The PDK used here is ASAP7 with modified .lib files: the timing, capacitance and power values were changed, while the .lef, .gds and wire RC files are unchanged. All results below are for the modified .lib, and differ from what the original PDK gives.

===== src/rtl/boot_pkg.sv =====
// Shared types and defaults for the UART boot loader and its MMIO status readback.
// Pure declarations: no logic, no latency, no flow control.
package boot_pkg;

    typedef enum logic [2:0] {
        IDLE  = 3'd0,
        LEN   = 3'd1,
        DATA  = 3'd2,
        WRITE = 3'd3,
        CSUM  = 3'd4,
        DONE  = 3'd5,
        ERR   = 3'd6
    } boot_state_t;

    localparam logic [7:0]  BOOT_SYNC_BYTE   = 8'hA5;
    localparam int          BOOT_MAX_WORDS   = 4096;
    localparam logic [31:0] BOOT_STATUS_ADDR = 32'h0000_FF00;

    function automatic logic [15:0] sat_inc16(input logic [15:0] v);
        return (v == 16'hFFFF) ? v : v + 16'd1;
    endfunction

endpackage


===== src/rtl/boot_byte_assembler.sv =====
// Little-endian 4-byte collector shared by the length and data phases.
// word_o includes the byte pushed this cycle; full_o flags the 4th push, no stall path.
module boot_byte_assembler (
    input  logic        clk_i,
    input  logic        rst_ni,
    input  logic        clr_i,
    input  logic        push_i,
    input  logic [7:0]  byte_i,
    output logic [31:0] word_o,
    output logic        full_o
);

    logic [1:0]  cnt_q;
    logic [23:0] word_q;

    // Newest byte lands on top so the first byte received ends up in [7:0].
    assign word_o = {byte_i, word_q};
    assign full_o = push_i && (cnt_q == 2'd3);

    always_ff @(posedge clk_i or negedge rst_ni) begin
        if (!rst_ni) begin
            cnt_q  <= 2'd0;
            word_q <= 24'd0;
        end else if (clr_i) begin
            cnt_q  <= 2'd0;
        end else if (push_i) begin
            cnt_q  <= cnt_q + 2'd1;
            word_q <= word_o[31:8];
        end
    end

endmodule


===== src/rtl/uart_boot_loader.sv =====
// Parses sync/length/data/checksum frames from the UART RX FIFO into instruction-memory writes.
// One byte popped per cycle at most; a write is held while mem_hold_i is high.
module uart_boot_loader
    import boot_pkg::*;
#(
    parameter logic [31:0] BASE_ADDR   = 32'h0000_0000,
    parameter logic [7:0]  SYNC_BYTE   = BOOT_SYNC_BYTE,
    parameter int          MAX_WORDS   = BOOT_MAX_WORDS,
    parameter int          TIMEOUT_CYC = 5_000_000
) (
    input  logic        clk_i,
    input  logic        rst_ni,
    input  logic        boot_en_i,
    input  logic        rx_data_present_i,
    input  logic [7:0]  uart_dout_i,
    output logic        rx_ren_o,
    input  logic        mem_hold_i,
    output logic        imem_prog_ena_o,
    output logic        imem_en_o,
    output logic [31:0] imem_addr_o,
    output logic [31:0] imem_din_o,
    output logic        prog_active_o,
    output logic        done_o,
    output logic        err_o,
    output logic [15:0] words_written_o
);

    if (MAX_WORDS < 1 || MAX_WORDS > 65535) begin : g_max_words_bad
        $error("uart_boot_loader: MAX_WORDS must be within 1..65535");
    end

    boot_state_t state_q, state_d;
    logic [31:0] len_q, len_d;
    logic [31:0] din_q, din_d;
    logic [31:0] tmo_q, tmo_d;
    logic [15:0] words_q, words_d;
    logic [7:0]  csum_q, csum_d;
    logic        done_q, done_d;
    logic        err_q, err_d;

    logic        in_frame, pop, tmo_hit, asm_full;
    logic [31:0] asm_word;

    assign in_frame = (state_q == LEN) || (state_q == DATA) || (state_q == CSUM);
    // Reset gates the pop so a FIFO held non-empty is not drained while in reset.
    assign pop      = rst_ni && boot_en_i && rx_data_present_i && (in_frame || state_q == IDLE);
    assign tmo_hit  = in_frame && !pop && ((tmo_q + 32'd1) == 32'(TIMEOUT_CYC));

    boot_byte_assembler u_asm (
        .clk_i  (clk_i),
        .rst_ni (rst_ni),
        .clr_i  (!in_frame && state_q != WRITE),
        .push_i (pop && (state_q == LEN || state_q == DATA)),
        .byte_i (uart_dout_i),
        .word_o (asm_word),
        .full_o (asm_full)
    );

    always_comb begin
        state_d = state_q;
        len_d   = len_q;
        din_d   = din_q;
        words_d = words_q;
        csum_d  = csum_q;
        done_d  = done_q;
        err_d   = err_q;
        tmo_d   = tmo_q;

        if (pop || !in_frame && state_q != WRITE) begin
            tmo_d = 32'd0;
        end else if (in_frame) begin
            tmo_d = tmo_q + 32'd1;
        end

        case (state_q)
            IDLE: begin
                if (pop && uart_dout_i == SYNC_BYTE) begin
                    state_d = LEN;
                    done_d  = 1'b0;
                    err_d   = 1'b0;
                    words_d = 16'd0;
                    csum_d  = 8'd0;
                end
            end
            LEN: begin
                if (!boot_en_i || tmo_hit) begin
                    state_d = ERR;
                end else if (asm_full) begin
                    len_d = asm_word;
                    if (asm_word > 32'(MAX_WORDS)) state_d = ERR;
                    else if (asm_word == 32'd0)    state_d = CSUM;
                    else                           state_d = DATA;
                end
            end
            DATA: begin
                if (!boot_en_i || tmo_hit) begin
                    state_d = ERR;
                end else if (pop) begin
                    csum_d = csum_q + uart_dout_i;
                    if (asm_full) begin
                        din_d   = asm_word;
                        state_d = WRITE;
                    end
                end
            end
            WRITE: begin
                if (!boot_en_i) begin
                    state_d = ERR;
                end else if (!mem_hold_i) begin
                    words_d = sat_inc16(words_q);
                    state_d = (({16'd0, words_q} + 32'd1) == len_q) ? CSUM : DATA;
                end
            end
            CSUM: begin
                if (!boot_en_i || tmo_hit) begin
                    state_d = ERR;
                end else if (pop) begin
                    state_d = (uart_dout_i == csum_q) ? DONE : ERR;
                end
            end
            // Hand any waiting byte to IDLE, which discards it or starts a new frame.
            DONE, ERR: begin
                if (!boot_en_i || rx_data_present_i) state_d = IDLE;
            end
            default: state_d = IDLE;
        endcase

        if (state_d == DONE) done_d = 1'b1;
        if (state_d == ERR)  err_d  = 1'b1;
    end

    always_ff @(posedge clk_i or negedge rst_ni) begin
        if (!rst_ni) begin
            state_q <= IDLE;
            len_q   <= 32'd0;
            din_q   <= 32'd0;
            tmo_q   <= 32'd0;
            words_q <= 16'd0;
            csum_q  <= 8'd0;
            done_q  <= 1'b0;
            err_q   <= 1'b0;
        end else begin
            state_q <= state_d;
            len_q   <= len_d;
            din_q   <= din_d;
            tmo_q   <= tmo_d;
            words_q <= words_d;
            csum_q  <= csum_d;
            done_q  <= done_d;
            err_q   <= err_d;
        end
    end

    assign rx_ren_o        = pop;
    assign imem_prog_ena_o = (state_q == WRITE) && boot_en_i;
    assign imem_en_o       = imem_prog_ena_o;
    assign imem_addr_o     = BASE_ADDR + {14'd0, words_q, 2'b00};
    assign imem_din_o      = din_q;
    assign prog_active_o   = in_frame || (state_q == WRITE);
    assign done_o          = done_q;
    assign err_o           = err_q;
    assign words_written_o = words_q;

endmodule


===== config.mk =====
export PLATFORM = asap7
export DESIGN_NAME = uart_boot_loader
export DESIGN_NICKNAME = d
export VERILOG_FILES = /design/src/rtl/boot_pkg.sv /design/src/rtl/boot_byte_assembler.sv /design/src/rtl/uart_boot_loader.sv
export SDC_FILE = /design/constraint.sdc
export NUM_CORES = 1
export LEC_CHECK = 0
export ABC_AREA = 1
export BC_NLDM_LIB_FILES = /design/modified/asap7sc7p5t_AO_RVT_FF_nldm_211120.lib /design/modified/asap7sc7p5t_INVBUF_RVT_FF_nldm_220122.lib /design/modified/asap7sc7p5t_OA_RVT_FF_nldm_211120.lib /design/modified/asap7sc7p5t_SIMPLE_RVT_FF_nldm_211120.lib /design/modified/asap7sc7p5t_SEQ_RVT_FF_nldm_220123.lib
export BUFFER_PORTS_ARGS = -buffer_cell BUFx2_ASAP7_75t_R
export CORE_MARGIN = 1
export CORE_UTILIZATION = 42
export CORNER = BC
export DETAILED_ROUTE_END_ITERATION = 10
export HOLD_SLACK_MARGIN = 2.0
export PLACE_DENSITY = 0.62
export SYNTH_ARGS = -nofsm -noshare
export SYNTH_HDL_FRONTEND = slang
export SYNTH_HIERARCHICAL = 1
export SYNTH_MINIMUM_KEEP_SIZE = 0
export SYNTH_SLANG_ARGS = --single-unit
export TNS_END_PERCENT = 10

===== constraint.sdc =====
# times in ps, capacitances in fF
create_clock -name clk_i -period 420 [get_ports clk_i]
set_clock_uncertainty 20 [all_clocks]
set_input_delay 42 -clock clk_i [delete_from_list [all_inputs] [get_ports clk_i]]
set_output_delay 42 -clock clk_i [all_outputs]
set_load 10 [all_outputs]

===== asap7_excerpts/config.mk =====
# Some lines of asap7/config.mk
# The design's config.mk overrides what is set with ?=.
export DONT_USE_CELLS          = *x1p*_ASAP7* *xp*_ASAP7*
export DONT_USE_CELLS          += SDF* ICG*
export IO_PLACER_H             ?= M4
export IO_PLACER_V             ?= M5
export PLACE_DENSITY ?= 0.60
export MIN_ROUTING_LAYER       ?= M2
export MIN_CLK_ROUTING_LAYER   ?= M4
export MAX_ROUTING_LAYER       ?= M7

===== asap7_excerpts/tech.lef =====
# Some lines of asap7/lef/asap7_tech_1x_201209.lef
LAYER M2
  TYPE ROUTING ;
  DIRECTION HORIZONTAL ;
  WIDTH 0.018 ;
  PITCH 0.045 0.036 ;
END M2
LAYER M3
  TYPE ROUTING ;
  DIRECTION VERTICAL ;
  PITCH 0.036 ;
  WIDTH 0.018 ;
END M3
LAYER M4
  TYPE ROUTING ;
  DIRECTION HORIZONTAL ;
  PITCH 0.048 ;
  WIDTH 0.024 ;
END M4
LAYER M5
  TYPE ROUTING ;
  DIRECTION VERTICAL ;
  PITCH 0.048 ;
  WIDTH 0.024 ;
END M5
LAYER M6
  TYPE ROUTING ;
  DIRECTION HORIZONTAL ;
  PITCH 0.064 ;
  WIDTH 0.032 ;
END M6
LAYER M7
  TYPE ROUTING ;
  DIRECTION VERTICAL ;
  PITCH 0.064 ;
  WIDTH 0.032 ;
  TYPE ROUTING ;
  DIRECTION VERTICAL ;
END M7
# Some lines of asap7/lef/asap7sc7p5t_28_R_1x_220121a.lef
SITE asap7sc7p5t
  CLASS CORE ;
  SIZE 0.054 BY 0.270 ;
END asap7sc7p5t

===== asap7_excerpts/setRC.tcl =====
# Some lines of asap7/setRC.tcl
# Resistance in kohm and capacitance in fF, per um of wire. Final timing uses extracted values instead.
set_layer_rc -layer M2 -resistance 4.62311E-02 -capacitance 1.84542E-01
set_layer_rc -layer M3 -resistance 3.63251E-02 -capacitance 1.53955E-01
set_layer_rc -layer M4 -resistance 2.03083E-02 -capacitance 1.89434E-01
set_layer_rc -layer M5 -resistance 1.93005E-02 -capacitance 1.71593E-01
set_layer_rc -layer M6 -resistance 1.18619E-02 -capacitance 1.76146E-01
set_layer_rc -layer M7 -resistance 1.25311E-02 -capacitance 1.47030E-01
set_wire_rc -signal -resistance 3.23151E-02 -capacitance 1.73323E-01
set_wire_rc -clock -resistance 5.13971E-02 -capacitance 1.44549E-01

===== asap7_excerpts/modified/cells.lib =====
/* Modified .lib (not the original ASAP7 values) */
/* An excerpt, not the whole library; the values are the modified ones that the flow read. It holds,
   for a selection of cell families, the type with the most total area after synthesis of run 1.
   Some cells of the worst setup path after layout of run 1 are included. Some of that path's arcs
   have their delay table, with only the index points near the path's slews and loads. The other
   tables are samples, cut to their first index points. All files have the units and conditions of
   the first. Everything else is left out. */
/* /design/modified/asap7sc7p5t_AO_RVT_FF_nldm_211120.lib (modified) */
library (asap7sc7p5t_AO_RVT_FF_nldm_211120) {
  delay_model : table_lookup;
  capacitive_load_unit (1,ff);
  leakage_power_unit : "1pW";
  time_unit : "1ps";
  voltage_unit : "1V";
  nom_voltage : 0.77;
  lu_table_template (delay_template_7x7_x1) {
    variable_1 : input_net_transition;
    variable_2 : total_output_net_capacitance;
  }
  cell (AOI21x1_ASAP7_75t_R) {
    area : 0.11664;
    leakage_power () {
      value : 54.939;
    }
    pin (Y) {
      direction : output;
      function : "(!A1 * !B) + (!A2 * !B)";
      max_capacitance : 23.04;
      timing () {
        related_pin : "A1";
        timing_sense : negative_unate;
        timing_type : combinational;
        cell_rise (delay_template_7x7_x1) {
          index_1 ("5, 10, 20, 40");
          index_2 ("0.72, 1.44, 2.88, 5.76");
          values ( \
            "6.58411, 8.44002, 12.0001, 18.9463", \
            "7.5767, 9.46477, 13.0618, 20.0482", \
            "8.94988, 11.1759, 15.1611, 22.2259", \
            "11.039, 13.7226, 18.4136, 26.4039" \
          );
        }
      }
    }
    pin (A1) {
      direction : input;
      capacitance : 1.31418;
    }
    pin (A2) {
      direction : input;
      capacitance : 1.15516;
    }
    pin (B) {
      direction : input;
      capacitance : 1.31612;
    }
  }
}
/* /design/modified/asap7sc7p5t_INVBUF_RVT_FF_nldm_220122.lib (modified) */
library (asap7sc7p5t_INVBUF_RVT_FF_nldm_211120) {
  lu_table_template (delay_template_7x7_x1) {
    variable_1 : input_net_transition;
    variable_2 : total_output_net_capacitance;
  }
  power_lut_template (power_template_7x7_x1) {
    variable_1 : input_transition_time;
    variable_2 : total_output_net_capacitance;
  }
  cell (BUFx2_ASAP7_75t_R) {
    area : 0.0729;
    leakage_power () {
      value : 50.4476;
    }
    pin (Y) {
      direction : output;
      function : "A";
      max_capacitance : 92.16;
    }
    pin (A) {
      direction : input;
      capacitance : 0.55396;
    }
  }
  cell (BUFx6f_ASAP7_75t_R) {
    area : 0.1458;
    pin (Y) {
      direction : output;
      function : "A";
      max_capacitance : 184.32;
      timing () {
        related_pin : "A";
        timing_sense : positive_unate;
        timing_type : combinational;
        cell_rise (delay_template_7x7_x1) {
          index_1 ("10, 20, 40, 80");
          index_2 ("5.76, 11.52, 23.04");
          values ( \
            "15.0231, 18.0516, 23.6603", \
            "17.6801, 20.7217, 26.3644", \
            "21.342, 24.4599, 30.1006", \
            "26.135, 29.3569, 35.0065" \
          );
        }
      }
    }
    pin (A) {
      direction : input;
      capacitance : 1.27983;
    }
  }
  cell (INVx1_ASAP7_75t_R) {
    area : 0.04374;
    leakage_power () {
      value : 15.9819;
    }
    pin (Y) {
      direction : output;
      function : "!A";
      max_capacitance : 46.08;
      timing () {
        related_pin : "A";
        timing_sense : negative_unate;
        timing_type : combinational;
        cell_rise (delay_template_7x7_x1) {
          index_1 ("5, 10");
          index_2 ("0.72, 1.44, 2.88");
          values ( \
            "6.17767, 8.52665, 13.1263", \
            "7.93568, 10.5269, 15.1058" \
          );
        }
      }
      internal_power () {
        related_pin : "A";
        rise_power (power_template_7x7_x1) {
          index_1 ("5, 10");
          index_2 ("0.72, 1.44, 2.88");
          values ( \
            "0.101474, 0.104509, 0.106999", \
            "0.0977022, 0.0995287, 0.101377" \
          );
        }
      }
    }
    pin (A) {
      direction : input;
      capacitance : 0.69739;
    }
  }
}
/* /design/modified/asap7sc7p5t_OA_RVT_FF_nldm_211120.lib (modified) */
library (asap7sc7p5t_OA_RVT_FF_nldm_211120) {
  lu_table_template (delay_template_7x7_x1) {
    variable_1 : input_net_transition;
    variable_2 : total_output_net_capacitance;
  }
  cell (OAI21x1_ASAP7_75t_R) {
    area : 0.11664;
    leakage_power () {
      value : 65.018;
    }
    pin (Y) {
      direction : output;
      function : "(!A1 * !A2) + (!B)";
      max_capacitance : 46.08;
      timing () {
        related_pin : "A1";
        timing_sense : negative_unate;
        timing_type : combinational;
        cell_rise (delay_template_7x7_x1) {
          index_1 ("5, 10");
          index_2 ("0.72, 1.44, 2.88");
          values ( \
            "8.31027, 10.3986, 14.4392", \
            "9.95118, 12.0068, 16.0597" \
          );
        }
      }
    }
    pin (A1) {
      direction : input;
      capacitance : 1.5614;
    }
    pin (A2) {
      direction : input;
      capacitance : 1.35944;
    }
    pin (B) {
      direction : input;
      capacitance : 1.7374;
    }
  }
}
/* /design/modified/asap7sc7p5t_SIMPLE_RVT_FF_nldm_211120.lib (modified) */
library (asap7sc7p5t_SIMPLE_RVT_FF_nldm_250407) {
  lu_table_template (delay_template_7x7) {
    variable_1 : input_net_transition;
    variable_2 : total_output_net_capacitance;
  }
  power_lut_template (power_template_7x7) {
    variable_1 : input_transition_time;
    variable_2 : total_output_net_capacitance;
  }
  cell (AND2x6_ASAP7_75t_R) {
    area : 0.17496;
    pin (Y) {
      direction : output;
      function : "(A * B)";
      max_capacitance : 368.64;
      timing () {
        related_pin : "A";
        timing_sense : positive_unate;
        timing_type : combinational;
        cell_rise (delay_template_7x7) {
          index_1 ("10, 20, 40");
          index_2 ("11.52, 23.04, 46.08");
          values ( \
            "26.2606, 33.0271, 45.4534", \
            "28.4565, 35.2283, 47.6391", \
            "31.9206, 38.7822, 51.2543" \
          );
        }
      }
    }
    pin (A) {
      direction : input;
      capacitance : 1.5454;
    }
    pin (B) {
      direction : input;
      capacitance : 1.48904;
    }
  }
  cell (AND3x1_ASAP7_75t_R) {
    area : 0.08748;
    cell_leakage_power : 33.5308;
    leakage_power () {
      value : 33.5308;
    }
    pin (Y) {
      direction : output;
      function : "(A * B * C)";
      max_capacitance : 46.08;
    }
    pin (A) {
      direction : input;
      capacitance : 0.895051;
    }
    pin (B) {
      direction : input;
      capacitance : 0.839052;
    }
    pin (C) {
      direction : input;
      capacitance : 0.884221;
    }
  }
  cell (FAx1_ASAP7_75t_R) {
    area : 0.20412;
    cell_leakage_power : 103.255;
    leakage_power () {
      value : 103.255;
    }
    pin (CON) {
      direction : output;
      function : "(!A * !B) + (!A * !CI) + (!B * !CI)";
      max_capacitance : 46.08;
      timing () {
        related_pin : "A";
        timing_sense : negative_unate;
        timing_type : combinational;
        cell_rise (delay_template_7x7) {
          index_1 ("5, 10, 20");
          index_2 ("0.72, 1.44, 2.88");
          values ( \
            "12.6415, 16.0434, 22.7724", \
            "13.8604, 17.2737, 24.0227", \
            "16.09, 19.5032, 26.2692" \
          );
        }
      }
    }
    pin (SN) {
      direction : output;
      function : "(A * B * !CI) + (A * !B * CI) + (!A * B * CI) + (!A * !B * !CI)";
      max_capacitance : 46.08;
    }
    pin (A) {
      direction : input;
      capacitance : 2.22718;
    }
    pin (B) {
      direction : input;
      capacitance : 2.44376;
    }
    pin (CI) {
      direction : input;
      capacitance : 1.79991;
    }
  }
  cell (NAND2x1_ASAP7_75t_R) {
    area : 0.08748;
    cell_leakage_power : 60.6089;
    leakage_power () {
      value : 60.6089;
    }
    pin (Y) {
      direction : output;
      function : "(!A) + (!B)";
      max_capacitance : 46.08;
    }
    pin (A) {
      direction : input;
      capacitance : 1.28399;
    }
    pin (B) {
      direction : input;
      capacitance : 1.28585;
    }
  }
  cell (NAND2x2_ASAP7_75t_R) {
    area : 0.1458;
    pin (Y) {
      direction : output;
      function : "(!A) + (!B)";
      max_capacitance : 92.16;
      timing () {
        related_pin : "A";
        timing_sense : negative_unate;
        timing_type : combinational;
        cell_rise (delay_template_7x7) {
          index_1 ("20, 40, 80");
          index_2 ("1.44, 2.88");
          values ( \
            "16.993, 20.3703", \
            "22.7646, 27.1081", \
            "31.2487, 36.9042" \
          );
        }
      }
    }
    pin (A) {
      direction : input;
      capacitance : 2.49792;
    }
    pin (B) {
      direction : input;
      capacitance : 2.64389;
    }
  }
  cell (NOR2x1_ASAP7_75t_R) {
    area : 0.08748;
    cell_leakage_power : 21.5603;
    leakage_power () {
      value : 21.5603;
    }
    pin (Y) {
      direction : output;
      function : "(!A * !B)";
      max_capacitance : 46.08;
      internal_power () {
        related_pin : "B";
        rise_power (power_template_7x7) {
          index_1 ("5, 10");
          index_2 ("0.72, 1.44, 2.88");
          values ( \
            "0.332183, 0.33986, 0.346034", \
            "0.323648, 0.330014, 0.338404" \
          );
        }
      }
    }
    pin (A) {
      direction : input;
      capacitance : 1.12212;
    }
    pin (B) {
      direction : input;
      capacitance : 1.13732;
    }
  }
  cell (NOR2x2_ASAP7_75t_R) {
    area : 0.1458;
    pin (Y) {
      direction : output;
      function : "(!A * !B)";
      max_capacitance : 92.16;
      timing () {
        related_pin : "B";
        timing_sense : negative_unate;
        timing_type : combinational;
        cell_fall (delay_template_7x7) {
          index_1 ("40, 80, 160");
          index_2 ("2.88, 5.76, 11.52");
          values ( \
            "14.3571, 19.7302, 28.1491", \
            "18.4171, 25.5025, 36.6108", \
            "23.8453, 33.0663, 47.7915" \
          );
        }
      }
    }
    pin (A) {
      direction : input;
      capacitance : 2.17156;
    }
    pin (B) {
      direction : input;
      capacitance : 2.29338;
    }
  }
  cell (OR4x1_ASAP7_75t_R) {
    area : 0.10206;
    cell_leakage_power : 30.0476;
    leakage_power () {
      value : 30.0476;
    }
    pin (Y) {
      direction : output;
      function : "(A) + (B) + (C) + (D)";
      max_capacitance : 46.08;
      timing () {
        related_pin : "A";
        timing_sense : positive_unate;
        timing_type : combinational;
        cell_rise (delay_template_7x7) {
          index_1 ("5, 10");
          index_2 ("0.72, 1.44, 2.88");
          values ( \
            "10.2705, 12.3911, 16.368", \
            "11.738, 13.8611, 17.8497" \
          );
        }
      }
    }
    pin (A) {
      direction : input;
      capacitance : 0.781747;
    }
    pin (B) {
      direction : input;
      capacitance : 0.730238;
    }
    pin (C) {
      direction : input;
      capacitance : 0.728677;
    }
    pin (D) {
      direction : input;
      capacitance : 0.750227;
    }
  }
  cell (TIEHIx1_ASAP7_75t_R) {
    area : 0.04374;
    cell_leakage_power : 0.570798;
    leakage_power () {
      value : 0.570798;
    }
    pin (H) {
      direction : output;
      function : "1";
    }
  }
  cell (XOR2x2_ASAP7_75t_R) {
    area : 0.16038;
    cell_leakage_power : 137.216;
    leakage_power () {
      value : 137.216;
    }
    pin (Y) {
      direction : output;
      function : "(A * !B) + (!A * B)";
      max_capacitance : 92.16;
      timing () {
        related_pin : "A";
        timing_sense : non_unate;
        timing_type : combinational;
        cell_rise (delay_template_7x7) {
          index_1 ("20, 40, 80");
          index_2 ("1.44, 2.88");
          values ( \
            "39.4032, 43.1687", \
            "44.8857, 48.6214", \
            "52.9273, 56.6732" \
          );
        }
      }
    }
    pin (A) {
      direction : input;
      capacitance : 1.01574;
    }
    pin (B) {
      direction : input;
      capacitance : 1.10337;
    }
  }
}
/* /design/modified/asap7sc7p5t_SEQ_RVT_FF_nldm_220123.lib (modified) */
library (asap7sc7p5t_SEQ_RVT_FF_nldm_220123) {
  lu_table_template (delay_template_7x7) {
    variable_1 : input_net_transition;
    variable_2 : total_output_net_capacitance;
  }
  power_lut_template (passive_power_template_7x1) {
    variable_1 : input_transition_time;
  }
  cell (DFFASRHQNx1_ASAP7_75t_R) {
    area : 0.37908;
    leakage_power () {
      value : 80.0818;
    }
    pin (QN) {
      direction : output;
      function : "IQN";
      max_capacitance : 46.08;
      timing () {
        related_pin : "CLK";
        timing_sense : non_unate;
        timing_type : rising_edge;
        cell_rise (delay_template_7x7) {
          index_1 ("10, 20");
          index_2 ("1.44, 2.88, 5.76");
          values ( \
            "52.5012, 59.7917, 71.8868", \
            "55.8865, 63.1764, 75.2751" \
          );
        }
      }
    }
    pin (CLK) {
      direction : input;
      capacitance : 0.62894;
      internal_power () {
        when : "(!D * !RESETN * !SETN * !QN)";
        rise_power (passive_power_template_7x1) {
          index_1 ("5, 10, 20");
          values ( \
            "0.297705, 0.293397, 0.289225" \
          );
        }
      }
    }
    pin (D) {
      direction : input;
      capacitance : 0.779286;
    }
    pin (RESETN) {
      direction : input;
      capacitance : 1.00364;
    }
    pin (SETN) {
      direction : input;
      capacitance : 1.45558;
    }
    ff (IQN,IQNN) {
      clear : "!SETN";
      clocked_on : "CLK";
      next_state : "!D";
      preset : "!RESETN";
    }
  }
}

The following results are with the modified .lib, not the original.
Use of the excerpt's cells after synthesis of run 1
{"cell": "DFFASRHQNx1", "count": 151, "total_area_um2": 57.241}
{"cell": "NOR2x1", "count": 221, "total_area_um2": 19.333}
{"cell": "INVx1", "count": 220, "total_area_um2": 9.623}
{"cell": "AOI21x1", "count": 62, "total_area_um2": 7.232}
{"cell": "BUFx2", "count": 58, "total_area_um2": 4.228}
{"cell": "NAND2x1", "count": 39, "total_area_um2": 3.412}
{"cell": "AND3x1", "count": 22, "total_area_um2": 1.925}
{"cell": "XOR2x2", "count": 12, "total_area_um2": 1.925}
{"cell": "OAI21x1", "count": 15, "total_area_um2": 1.750}
{"cell": "NOR2x2", "count": 11, "total_area_um2": 1.604}
{"cell": "FAx1", "count": 6, "total_area_um2": 1.225}
{"cell": "OR4x1", "count": 10, "total_area_um2": 1.021}
{"cell": "NAND2x2", "count": 5, "total_area_um2": 0.729}
{"cell": "BUFx6f", "count": 2, "total_area_um2": 0.292}
{"cell": "AND2x6", "count": 1, "total_area_um2": 0.175}
{"cell": "TIEHIx1", "count": 2, "total_area_um2": 0.087}
{"cell": "other types (26)", "count": 241, "total_area_um2": 28.358}
{"cell": "total", "count": 1078, "total_area_um2": 140.158}

Cell delays on the worst setup path of the routed design of run 1
Loads are pin plus wire capacitance. Wire resistance can move a delay away from a plain table lookup.
{"block": "layout_launch", "kind": "register to register", "launch_clock_arrival_ps": 68.0}
{"cell": "DFFASRHQNx1", "pins": "CLK to QN", "edge_in_out": "rise to rise", "input_wire_delay_ps": 0.0, "input_transition_ps": 16.0, "fanout": 3, "load_fF": 4.77, "cell_delay_ps": 69.5}
{"cell": "NOR2x2", "pins": "B to Y", "edge_in_out": "rise to fall", "input_wire_delay_ps": 0.5, "input_transition_ps": 49.9, "fanout": 2, "load_fF": 2.96, "cell_delay_ps": 15.4}
{"cell": "NAND2x1", "pins": "A to Y", "edge_in_out": "fall to rise", "input_wire_delay_ps": 0.3, "input_transition_ps": 18.2, "fanout": 3, "load_fF": 5.41, "cell_delay_ps": 34.4}
{"cell": "NOR2x2", "pins": "A to Y", "edge_in_out": "rise to fall", "input_wire_delay_ps": 0.3, "input_transition_ps": 54.0, "fanout": 3, "load_fF": 4.39, "cell_delay_ps": 20.9}
{"cell": "NAND2x2", "pins": "A to Y", "edge_in_out": "fall to rise", "input_wire_delay_ps": 0.5, "input_transition_ps": 24.7, "fanout": 1, "load_fF": 1.44, "cell_delay_ps": 18.3}
{"cell": "BUFx6f", "pins": "A to Y", "edge_in_out": "rise to rise", "input_wire_delay_ps": 0.1, "input_transition_ps": 18.7, "fanout": 5, "load_fF": 10.07, "cell_delay_ps": 18.7}
{"cell": "NOR3x2", "pins": "A to Y", "edge_in_out": "rise to fall", "input_wire_delay_ps": 2.0, "input_transition_ps": 16.5, "fanout": 2, "load_fF": 2.34, "cell_delay_ps": 10.7}
{"cell": "XOR2x2", "pins": "A to Y", "edge_in_out": "fall to rise", "input_wire_delay_ps": 0.2, "input_transition_ps": 22.0, "fanout": 2, "load_fF": 1.76, "cell_delay_ps": 40.8}
{"cell": "NOR2x1", "pins": "A to Y", "edge_in_out": "rise to fall", "input_wire_delay_ps": 0.1, "input_transition_ps": 14.5, "fanout": 1, "load_fF": 1.26, "cell_delay_ps": 10.8}
{"cell": "NAND2x1", "pins": "A to Y", "edge_in_out": "fall to rise", "input_wire_delay_ps": 0.0, "input_transition_ps": 11.8, "fanout": 1, "load_fF": 1.13, "cell_delay_ps": 15.4}
{"cell": "NOR2x1", "pins": "A to Y", "edge_in_out": "rise to fall", "input_wire_delay_ps": 0.1, "input_transition_ps": 17.6, "fanout": 1, "load_fF": 1.91, "cell_delay_ps": 13.2}
{"cell": "AOI21x1", "pins": "A1 to Y", "edge_in_out": "fall to rise", "input_wire_delay_ps": 0.3, "input_transition_ps": 15.5, "fanout": 2, "load_fF": 2.59, "cell_delay_ps": 13.3}
{"cell": "AND2x6", "pins": "A to Y", "edge_in_out": "rise to rise", "input_wire_delay_ps": 0.4, "input_transition_ps": 22.0, "fanout": 17, "load_fF": 18.74, "cell_delay_ps": 31.9}
{"cell": "BUFx6f", "pins": "A to Y", "edge_in_out": "rise to rise", "input_wire_delay_ps": 3.0, "input_transition_ps": 31.3, "fanout": 14, "load_fF": 13.89, "cell_delay_ps": 22.8}
{"cell": "AO21x2", "pins": "A2 to Y", "edge_in_out": "rise to rise", "input_wire_delay_ps": 2.8, "input_transition_ps": 21.5, "fanout": 1, "load_fF": 0.88, "cell_delay_ps": 17.4}
{"block": "layout_capture", "t_arrival_ps": 432.3, "t_required_ps": 448.2, "slack_ps": 15.9}

The following results are with the modified .lib, not the original.
==> summary.md, run 1 <==
| Metric | Value |
|---|---|
| Core Rows | `67` |
| Fin cells | `1480` |
| CTS Buf Count | `17` |
| Mapped Area | `140 sq um` |
| Die area | `a little over 400 sq um` |
| Kind of critical path | `flip-flop to flip-flop` |
| Slew HR | `between 20% and 30%` |
| First-pass GRT wire length | `around 4500 um` |
| Placement Setup Slack | `between 10 and 15 ps` |
| H-tree depth | `4` |
| Worst EP arrival | `about 430 ps` |
| XOR/XNOR share of the synthesized area | `under 10%` |
| DRT Wirelength | `about 2800 um` |
| Ports | `99` |
| Number of global-route vias before repair | `8704` |
| Fmax | `approximately 2500 MHz` |
| 1st-iter DRT viols | `approximately 180` |
| GR Util All Layers | `8.59%` |
| Main flop type after synthesis | `DFFASRHQNx1` |
| Fin crit period | `404 ps` |
| Clk Latency, worst-skew pair | `~69 ps` |
| Leakage power | `~49 nW` |
| PD cells | `around 9600 mW/mm^2` |
| Root buffer cell | `BUFx4` |
| Run status | `complete, no violations` |
| Setup violations, final | `0` |
| Compound-Gate Fraction of Synth Area | `between 10% and 20%` |
| Reg-to-reg setup timing slack | `approximately 16 ps` |
| Layout Nets | `1352` |
| Max-cap violations | `0` |
| Final number of max-transition violations | `0` |
| CTS tree | `built` |
| IO Port Bufs | `82` |
| Synth unique cells | `42` |
| Average size of a mapped cell | `~0.13 sq um` |
| Synth top area share | `40.8%` |
| Via density | `approximately 6.4` |
| DRC Markers | `0` |
| Setup_tns | `0 ps` |
| Yosys reg bits | `151` |
| Req. time, crit path | `~450 ps` |
| Clock transition at path regs | `17 ps` |
| Final ANT Viol Nets | `0` |
| RePlAce Congestion | `about 0.56` |
| Maximum vdd drop | `a little over 4000 uV` |
| Mapped Cells | `approximately 1100` |
| Die height | `a little over 20 um` |
| Register area share after synthesis | `between 40% and 50%` |
| WL/cell | `1.90 um` |
| Worst-margin pin slew | `about 230 ps` |
| Final WS setup | `around 16 ps` |
| Main combinational cell family by area after synthesis | `simple AND/OR/NAND/NOR gates` |
| Initial core utilization | `a little over two fifths` |
| Total gr overflow | `0` |
| Synth cell count leaders | `NOR2x1 (221), INVx1 (220), DFFASRHQNx1 (151), AOI21x1 (62), BUFx2 (58)` |
| Diodes inserted | `0` |
| Drt first pass iters | `3` |
| Synth top area cells | `DFFASRHQNx1 (41%), NOR2x1 (14%), INVx1 (6.9%)` |
| Tcrit/Tclk final | `96.2%` |
| DP HPWL | `just over 2000 um` |
| RSZ-0062 raised after global routing | `no` |
| Warnings from Yosys | `33` |
| Async SR Flop Fraction | `100%` |
| CP startpoint kind | `flip-flop` |
| Largest net degree at the start of global routing | `87` |
| Worst Setup End Kind | `flip-flop` |
| Placeable Area | `~330 sq um` |
| Post-synth top area cell | `DFFASRHQNx1` |
| Layout cell share with drive strength beyond 1 | `between 20% and 30%` |
| DR vias | `between 9000 and 10000` |
| Hold Fails Final Rpt | `0` |
| Adder and majority gate portion of the synthesized area | `less than 1%` |
| Clock sinks | `roughly 150` |
| Worst hold path class | `input port to flip-flop` |
| Placed Instances | `approximately 1400` |
| Clk buf depth | `2` |
| Area growth, synth to finish | `16.8%` |
| Top-count cell post-synth | `NOR2x1` |
| CP Max Fanout | `17` |
| DIE WIDTH | `20.3 um` |
| Post-synthesis simple-gate area fraction | `around a quarter` |
## final timing paths
check                                 startpoint                 end  depth (start not counted)
worst max-delay path                    tmo_q[8]            len_q[4]                         14
worst min-delay path              uart_dout_i[5]           len_q[29]                          4
worst max register to register          tmo_q[8]            len_q[4]                         14
worst min register to register  u_asm/word_q[11]     u_asm/word_q[3]                          1
max in group asynchronous                 rst_ni  words_written_o[6]                          6
min in group asynchronous                 rst_ni           csum_q[5]                          5
## per-layer routing
layer | vias to the layer above | wire (um) | global-route usage, %
M7 | - | 0 | 0
M3 | 473 | 1370 | 17.0
M6 | 0 | 0 | 0
M5 | 0 | 56 | 1.89
M2 | 5322 | 1170 | 21.0
M4 | 58 | 223 | 2.14
M1 | 3661 | - | -
## logic make-up after synthesis
family                   Yosys count
AND/OR/NAND/NOR                  374
adder cells (fa/ha/maj)            6
AO/OA/AOI/OAI                    221
buffers and inverters            305
other                              3
flip-flops                       151
XOR/XNOR                          18
## cell type report
class / count / area (sq um)
Fill cell: 1752 / 165
Multi-Input combinational cell: 619 / 65.9
Sequential cell: 151 / 57.2
Timing Repair Buffer: 149 / 11.9
Inverter: 228 / 10.1
Tie cell: 167 / 7.30
Tap cell: 134 / 3.91
Clock inverter: 14 / 3.81
Clock buffer: 18 / 3.51
## layout by cell type (no fill, tap or decap), types with 7 or more instances in the layout
master / synthesis / routed
BUFx3: 8 / 27
AOI21x1: 62 / 62
NOR3x1: 31 / 31
OAI21x1: 15 / 15
AOI22x1: 16 / 16
NOR2x2: 11 / 12
INVx2: 7 / 7
INVx1: 220 / 220
BUFx2: 58 / 112
OA21x2: 8 / 8
TIEHIx1: 2 / 151
AO32x1: 17 / 17
OR4x1: 10 / 10
AO21x1: 53 / 53
AND2x2: 20 / 20
XOR2x2: 12 / 12
AND3x1: 22 / 21
BUFx10: 0 / 16
DFFASRHQNx1: 151 / 151
NAND2x1: 39 / 39
NOR2x1: 221 / 220
BUFx6f: 2 / 10
TIELOx1: 1 / 16
AO21x2: 28 / 28
## through the flow
stage	cell area (sq um)	util [%]	power [mW]	hold WS, ps
global route	164	49.7	1.62	2.51
finish	164	49.7	1.57	5.70
detailed placement	154	46.7	1.02	27.3
CTS	163	49.6	1.57	4.04
global placement	154	46.7	1.02	26.7
floorplan	147	-	0.940	0.871
## critical path: stages, from the launching register on
cell and delay [ps]:
DFFASRHQNx1 70, NOR2x2 15, NAND2x1 34, NOR2x2 21, NAND2x2 18, BUFx6f 19, NOR3x2 11, XOR2x2 41
NOR2x1 11, NAND2x1 15, NOR2x1 13, AOI21x1 13, AND2x6 32, BUFx6f 23, AO21x2 17
## flip-flops by register name, summed over array words and instances (netlist names)
| signal | cells |
|---|---|
| u_asm/cnt_q | 2 |
| err_o | 1 |
| tmo_q | 32 |
| csum_q | 8 |
| u_asm/word_q | 24 |
| state_q | 3 |
| len_q | 32 |
| done_o | 1 |
| imem_din_o | 32 |
| words_written_o | 16 |
## timing repair
item	4_1_cts	5_1_grt
setup buffers	2	3
setup endpoints to repair	1	17
hold buffers	31	0
pin swaps	0	2
hold endpoints to repair	96	0
resized for setup	0	1
## where the power goes
| part | switching, mW | internal, mW | total [mW] |
|---|---|---|---|
| registers | 0.0564 | 0.466 | 0.523 |
| logic | 0.368 | 0.134 | 0.502 |
| clock network | 0.307 | 0.234 | 0.541 |
(Power assumes the default switching activity.)
==> run 2, diff against run 1 <==
- CORE_UTILIZATION: 42 -> 32
- PLACE_DENSITY: 0.62 -> 0.5
- REMOVE_ABC_BUFFERS: not set -> 1
The following results are with the modified .lib, not the original.
==> run 2 against run 1 <==
Register-to-register slack got worse by 3 ps. First-iteration DRC count fell by 14%. Routed wire length up 6.9%. Clock power down 1%. Global-route usage down 1.5 points. Critical path depth increased by 1. Sequential share of layout area up 0.30 points.
==> summary.md, run 2 (synthesis gave the netlist of run 1 again) <==
| Metric | Value |
|---|---|
| Run status | `complete, no violations (unchanged)` |
| Drt first pass iters | `3 (unchanged)` |
| Max-cap violations | `0 (unchanged)` |
| RSZ-0062 raised after global routing | `no (unchanged)` |
| Clock transition at path regs | `15 ps (was 17 ps)` |
| Switching Share | `45.2% (was 46.7%)` |
| Ports | `99 (unchanged)` |
| P_int | `852 uW (was 835 uW)` |
| Setup_tns | `0 ps (unchanged)` |
| Final WS setup | `13.3 ps (was 15.9 ps)` |
| Placed Instances | `1431 (was 1412)` |
| Slowest-stage cell, CP | `DFFASRHQNx1 (unchanged)` |
| CP Max Fanout | `18 (was 17)` |
| Largest net degree at the start of global routing | `74 (was 87)` |
| Leakage power | `48.0 nW (was 48.5 nW)` |
| Slowest stage delay, CP | `66 ps (was 70 ps)` |
| Clock sinks | `151 (unchanged)` |
| Area growth, synth to finish | `15.8% (was 16.8%)` |
| DRC Markers | `0 (unchanged)` |
| Psw | `702 uW (was 731 uW)` |
| Total gr overflow | `0 (unchanged)` |
| Final Cell Area | `162 sq um (was 164 sq um)` |
| Design Power | `1.55 mW (was 1.57 mW)` |
| GR Util All Layers | `7.08% (was 8.59%)` |
| Worst-margin pin slew | `138 ps (was 228 ps)` |
| Hold Fails Final Rpt | `0 (unchanged)` |
| Reg-to-reg setup timing slack | `13 ps (was 16 ps)` |
| Hold Worst Slack | `8.08 ps (was 5.70 ps)` |
| Core Rows | `77 (was 67)` |
| Final ANT Viol Nets | `0 (unchanged)` |
| Placement Setup Slack | `17.4 ps (was 14.2 ps)` |
| Fmax | `2460 MHz (was 2470 MHz)` |
| Placed cell area | `154 sq um (about the same)` |
| DR vias | `9445 (was 9514)` |
| Sequential share of power | `33.5% (was 33.4%)` |
| CP most frequent cell | `NOR2x1` |
| Die area | `526 sq um (was 411 sq um)` |
| Cell class contributing the biggest share of worst-path delay | `simple AND/OR/NAND/NOR gates (unchanged)` |
| R2r startpoint | `tmo_q[2] (was tmo_q[8])` |
| Fin cells | `1493 (was 1480)` |
| Req. time, crit path | `449 ps (was 448 ps)` |
| Tcrit/Tclk final | `96.8% (was 96.2%)` |
| Worst reg2reg path endpoint | `len_q[18] (was len_q[4])` |
| Commonest cells after routing, fill and taps aside | `NOR2x1 (221), INVx1 (220), DFFASRHQNx1 (151), TIEHIx1 (151), BUFx2 (109) (was NOR2x1 (220), INVx1 (220), DFFASRHQNx1 (151), TIEHIx1 (151), BUFx2 (112))` |
| Diodes inserted | `0 (unchanged)` |
| CTS Buf Count | `17 (unchanged)` |
| Comb power frac | `32.2% (was 32.1%)` |
| RePlAce Congestion | `0.562 (about the same)` |
| Initial core utilization | `32.3% (was 42.6%)` |
| WHS Path Cells | `4 (unchanged)` |
| Final core occ | `37.4% (was 49.7%)` |
| Layout Nets | `1345 (was 1352)` |
| Sum of buffers and inverters on the critical path | `2 (unchanged)` |
| PD cells | `9580 mW/mm^2 (was 9560 mW/mm^2)` |
| Number of global-route vias before repair | `8708 (was 8704)` |
| Maximum vdd drop | `2960 uV (was 4160 uV)` |
| Worst EP arrival | `436 ps (was 432 ps)` |
| Worst hold path class | `input port to flip-flop (unchanged)` |
| Final number of max-transition violations | `0 (unchanged)` |
| Setup violations, final | `0 (unchanged)` |
| Cell breakdown of the critical path | `NOR3x1 > INVx1 > NOR2x2 > NAND2x2 > NOR3x1 > NOR2x1 > NAND2x1 > NOR2x1 > NAND2x1 > NOR2x1 > AOI21x1 > AND2x6 > BUFx6f > NOR2x1 > AO21x2 (was NOR2x2 > NAND2x1 > NOR2x2 > NAND2x2 > BUFx6f > NOR3x2 > XOR2x2 > NOR2x1 > NAND2x1 > NOR2x1 > AOI21x1 > AND2x6 > BUFx6f > AO21x2)` |
| Commonest non-fill, non-tap cell in the layout | `NOR2x1` |
| Kind of critical path | `flip-flop to flip-flop (unchanged)` |
| CTS tree | `built (unchanged)` |
| Via density | `6.33 (was 6.43)` |
| Clk buf depth | `2 (unchanged)` |
| Fin crit period | `407 ps (was 404 ps)` |
| DIE WIDTH | `22.9 um (was 20.3 um)` |
| Slew HR | `57.0% (was 28.7%)` |
| Worst Setup End Kind | `flip-flop (unchanged)` |
| Clk pwr share | `34.3% (was 34.6%)` |
| DP HPWL | `2190 um (was 2070 um)` |
| Layout cell share with drive strength beyond 1 | `21.5% (was 21.9%)` |
| Clk Latency, worst-skew pair | `69 ps (about the same)` |
| Worst r2r path cells | `15 (was 14)` |
| Stages on worst setup path | `15 (was 14)` |
| Worst Hold Endpoint | `imem_din_o[29] (was len_q[29])` |
| CP startpoint kind | `flip-flop (unchanged)` |
| Placeable Area | `434 sq um (was 329 sq um)` |
| Worst Hold Launch | `uart_dout_i[5] (unchanged)` |
| Root buffer cell | `BUFx4 (unchanged)` |
| IO Port Bufs | `82 (unchanged)` |
| DRT Wirelength | `3010 um (was 2820 um)` |
| H-tree depth | `4 (unchanged)` |
| WL/cell | `2.02 um (was 1.90 um)` |
| Die height | `22.9 um (was 20.3 um)` |
| 1st-iter DRT viols | `153 (was 177)` |
| First-pass GRT wire length | `4720 um (was 4500 um)` |
==> run 2: worst max path at each step <==
stage / from / to
5_1_grt: words_written_o[1] / err_o
3_3_place_gp: tmo_q[2] / len_q[17]
6_report: tmo_q[2] / len_q[18]
2_1_floorplan: state_q[0] / state_q[0]
4_1_cts: tmo_q[2] / len_q[18]
3_5_place_dp: tmo_q[2] / len_q[18]
==> run 2: worst register-to-register path: stages (launching register included) <==
cell and delay (ps):
DFFASRHQNx1 66, NOR3x1 27, INVx1 26, NOR2x2 22, NAND2x2 36, NOR3x1 31
NOR2x1 18, NAND2x1 13, NOR2x1 12, NAND2x1 12, NOR2x1 11, AOI21x1 13
AND2x6 30, BUFx6f 27, NOR2x1 15, AO21x2 13
==> run 2: layer usage <==
metal  vias up  track usage (%)  routed length [um]
M7           -                0                   0
M6           0                0                   0
M5           0             1.61                  50
M4          56             1.85                 174
M3         346             13.4                1410
M2        5395             17.9                1370
M1        3648                -                   -
==> run 2: power by group through the flow <==
stage | combinational, mW | clock [mW] | sequential [mW]
global placement | 0.491 | 0 | 0.534
CTS | 0.505 | 0.543 | 0.521
detailed placement | 0.493 | 0 | 0.535
finish | 0.501 | 0.533 | 0.521
floorplan | 0.396 | 0 | 0.531
global route | 0.532 | 0.561 | 0.525
==> run 2: repair_timing <==
action | CTS | global route
gates resized for setup | 0 | 1
setup buffers | 1 | 1
hold buffers | 26 | 2
hold endpoints to repair | 71 | 2
pin swaps | 0 | 1
setup endpoints to repair | 1 | 8
==> run 2: layout make-up <==
cell class | count | area (sq um)
inverter | 228 | 10.1
clock inverter | 12 | 2.06
sequential | 151 | 57.2
timing repair buffer | 142 | 11.3
multi-input combinational | 619 | 65.9
tap | 154 | 4.49
fill | 2182 | 272
tie | 167 | 7.30
clock buffer | 20 | 3.98
==> run 3, diff against run 2 <==
- PLACE_DENSITY: 0.5 -> not set
- PLACE_DENSITY_LB_ADDON: not set -> 0.12
The following results are with the modified .lib, not the original.
==> run 3 against run 2 <==
Die area stayed put. Combinational power rose by 2%. Final cell count increased by 0.80%. Fmax fell by 0.50%. Clock-buffer cell count rose by 1. Flip-flop and latch count did not move. Sequential power is essentially flat. Design area rose by 0.73%. Critical path depth is 1 lower. Non-clock buffer count rose by 12. Hold slack lost 0.64 ps. Largest cell class unchanged.
==> summary.md, run 3 (synthesis gave the netlist of run 1 again) <==
| Metric | Value |
|---|---|
| Final ANT Viol Nets | `0 (unchanged)` |
| Clk Latency, worst-skew pair | `70 ps (was 69 ps)` |
| GR Util M4 | `2.51% (was 1.85%)` |
| M2 Use GR | `19.0% (was 17.9%)` |
| DRT Wirelength | `3130 um (was 3010 um)` |
| CP startpoint kind | `flip-flop (unchanged)` |
| Setup violations, final | `0 (unchanged)` |
| Area growth, synth to finish | `16.7% (was 15.8%)` |
| Number of global-route vias before repair | `8723 (was 8708)` |
| DRC Markers | `0 (unchanged)` |
| WL/cell | `2.08 um (was 2.02 um)` |
| Clk buf depth | `2 (unchanged)` |
| M3 usage | `13.4% (about the same)` |
| H-tree depth | `4 (unchanged)` |
| Leakage power | `48.8 nW (was 48.0 nW)` |
| PD cells | `9640 mW/mm^2 (was 9580 mW/mm^2)` |
| Die area | `526 sq um (unchanged)` |
| Worst reg2reg path endpoint | `len_q[19] (was len_q[18])` |
| CTS Buf Count | `17 (unchanged)` |
| Worst Hold Launch | `uart_dout_i[3] (was uart_dout_i[5])` |
| Worst r2r path cells | `14 (was 15)` |
| Final number of max-transition violations | `0 (unchanged)` |
| Kind of critical path | `flip-flop to flip-flop (unchanged)` |
| Via density | `6.35 (was 6.33)` |
| Largest net degree at the start of global routing | `69 (was 74)` |
| Total gr overflow | `0 (unchanged)` |
| Worst EP arrival | `439 ps (was 436 ps)` |
| Core Rows | `77 (unchanged)` |
| GR Util All Layers | `7.40% (was 7.08%)` |
| R2r startpoint | `tmo_q[2] (unchanged)` |
| Slew HR | `33.8% (was 57.0%)` |
| RePlAce Congestion | `0.549 (was 0.562)` |
| Clock sinks | `151 (unchanged)` |
| Sequential share of power | `33.1% (was 33.5%)` |
| Layout cell share with drive strength beyond 1 | `22.2% (was 21.5%)` |
| Psw | `713 uW (was 702 uW)` |
| Clk pwr share | `34.6% (was 34.3%)` |
| Fin crit period | `409 ps (was 407 ps)` |
| Initial core utilization | `32.3% (unchanged)` |
| Layout Nets | `1357 (was 1345)` |
| Final core occ | `37.6% (was 37.4%)` |
| Comb power frac | `32.3% (was 32.2%)` |
| DR vias | `9557 (was 9445)` |
| Commonest cells after routing, fill and taps aside | `NOR2x1 (220), INVx1 (220), DFFASRHQNx1 (151), TIEHIx1 (151), BUFx2 (114) (was NOR2x1 (221), INVx1 (220), DFFASRHQNx1 (151), TIEHIx1 (151), BUFx2 (109))` |
| Worst-margin pin slew | `212 ps (was 138 ps)` |
| Worst Setup End Kind | `flip-flop (unchanged)` |
| Hold Fails Final Rpt | `0 (unchanged)` |
| Fmax | `2450 MHz (was 2460 MHz)` |
| Drt first pass iters | `4 (was 3)` |
| DP HPWL | `2260 um (was 2190 um)` |
| Final Cell Area | `164 sq um (was 162 sq um)` |
| Fillers | `2254 (was 2182)` |
| Maximum vdd drop | `2540 uV (was 2960 uV)` |
| CP Max Fanout | `20 (was 18)` |
| CTS tree | `built (unchanged)` |
| Req. time, crit path | `451 ps (was 449 ps)` |
| Reg-to-reg setup timing slack | `11 ps (was 13 ps)` |
| Die height | `22.9 um (unchanged)` |
| Placed cell area | `155 sq um (was 154 sq um)` |
| IO Port Bufs | `82 (unchanged)` |
| Crit. Startpoint | `tmo_q[2] (unchanged)` |
| Crit path to | `len_q[19] (was len_q[18])` |
| Max-cap violations | `0 (unchanged)` |
| 1st-iter DRT viols | `187 (was 153)` |
| Ports | `99 (unchanged)` |
| Worst hold path class | `input port to flip-flop (unchanged)` |
| Diodes inserted | `0 (unchanged)` |
| Run status | `complete, no violations (unchanged)` |
| Root buffer cell | `BUFx4 (unchanged)` |
| Clock transition at path regs | `15 ps (about the same)` |
| Tcrit/Tclk final | `97.3% (was 96.8%)` |
| RSZ-0062 raised after global routing | `no (unchanged)` |
| Placeable Area | `434 sq um (unchanged)` |
| DIE WIDTH | `22.9 um (unchanged)` |
| First-pass GRT wire length | `4810 um (was 4720 um)` |
| Grt peak-use layer | `M2 (unchanged)` |
| Switching Share | `45.2% (about the same)` |
| P_int | `864 uW (was 852 uW)` |
-- run 3: cell count changes in the layout (fill, tap and decap cells not counted) --
cell,delta
CKINVDCx6p67,+2
CKINVDCx5p33,-1
NOR2x2,+1
INVx5,-1
INVx3,-1
NOR2x1,-1
NAND2x2,-1
BUFx6f,+2
NAND2x1,+1
BUFx3,+6
BUFx2,+5
CKINVDCx8,-1
INVx6,+1
-- run 3: worst min path at each step --
stage	to	slack, ps	cells past startpoint
floorplan	csum_q[0]	0.9	0
global placement	u_asm/word_q[3]	27	1
detailed placement	u_asm/word_q[1]	27	1
CTS	imem_din_o[29]	3	4
global route	imem_din_o[29]	2	4
finish	imem_din_o[27]	7	4
-- run 3: through the flow --
| stage | TNS [ps] | instances | worst slack [ps] | total power, mW | hold slack [ps] |
|---|---|---|---|---|---|
| detailed placement | 0 | 1438 | 17.2 | 1.03 | 27.1 |
| global placement | 0 | 1438 | 18.9 | 1.03 | 26.6 |
| global route | 0 | 1505 | 0.341 | 1.64 | 2.09 |
| floorplan | -2429 | 1165 | -95.3 | 0.927 | 0.871 |
| CTS | 0 | 1503 | 2.64 | 1.59 | 3.04 |
| finish | 0 | 1505 | 11.2 | 1.58 | 7.44 |
-- run 3: power by group through the flow --
stage,clock network (mW),registers (mW),logic [mW]
6_report,0.545,0.522,0.509
5_1_grt,0.575,0.527,0.541
2_1_floorplan,0,0.531,0.396
3_5_place_dp,0,0.535,0.499
4_1_cts,0.557,0.525,0.507
3_3_place_gp,0,0.535,0.499
-- run 3: layer usage --
layer / vias up / wire [um]
M4: 60 / 184
M5: 0 / 55
M3: 338 / 1440
M6: 0 / 0
M2: 5488 / 1450
M1: 3671 / -
M7: - / 0
-- run 3: cell type report --
type	instances	area [sq um]	area share [%]
flip-flops and latches	151	57.2	35.0
inverters	228	10.1	6.18
multi-input cells	619	65.9	40.3
tie cells	167	7.30	4.47
clock inverters	11	2.06	1.26
clock buffers	21	4.13	2.52
repair buffers	154	12.3	7.52
well taps	154	4.49	2.75
-- run 3: repair_timing --
action / in CTS / in global routing
gates resized for setup: 0 / 1
endpoints found under the hold margin: 66 / 0
hold buffers: 33 / 0
setup buffers: 0 / 2
endpoints found under the setup margin: 0 / 15
-- run 3: worst max-delay path, stage by stage, from the launching register on --
cell	delay [ps]
DFFASRHQNx1	65
NOR3x1	27
INVx1	26
NOR2x2	23
NAND2x2	16
BUFx6f	19
NOR3x2	10
XOR2x2	41
NOR2x1	11
NAND2x1	16
NOR2x1	13
AOI21x1	13
AND2x6	32
BUFx6f	26
AO21x2	18
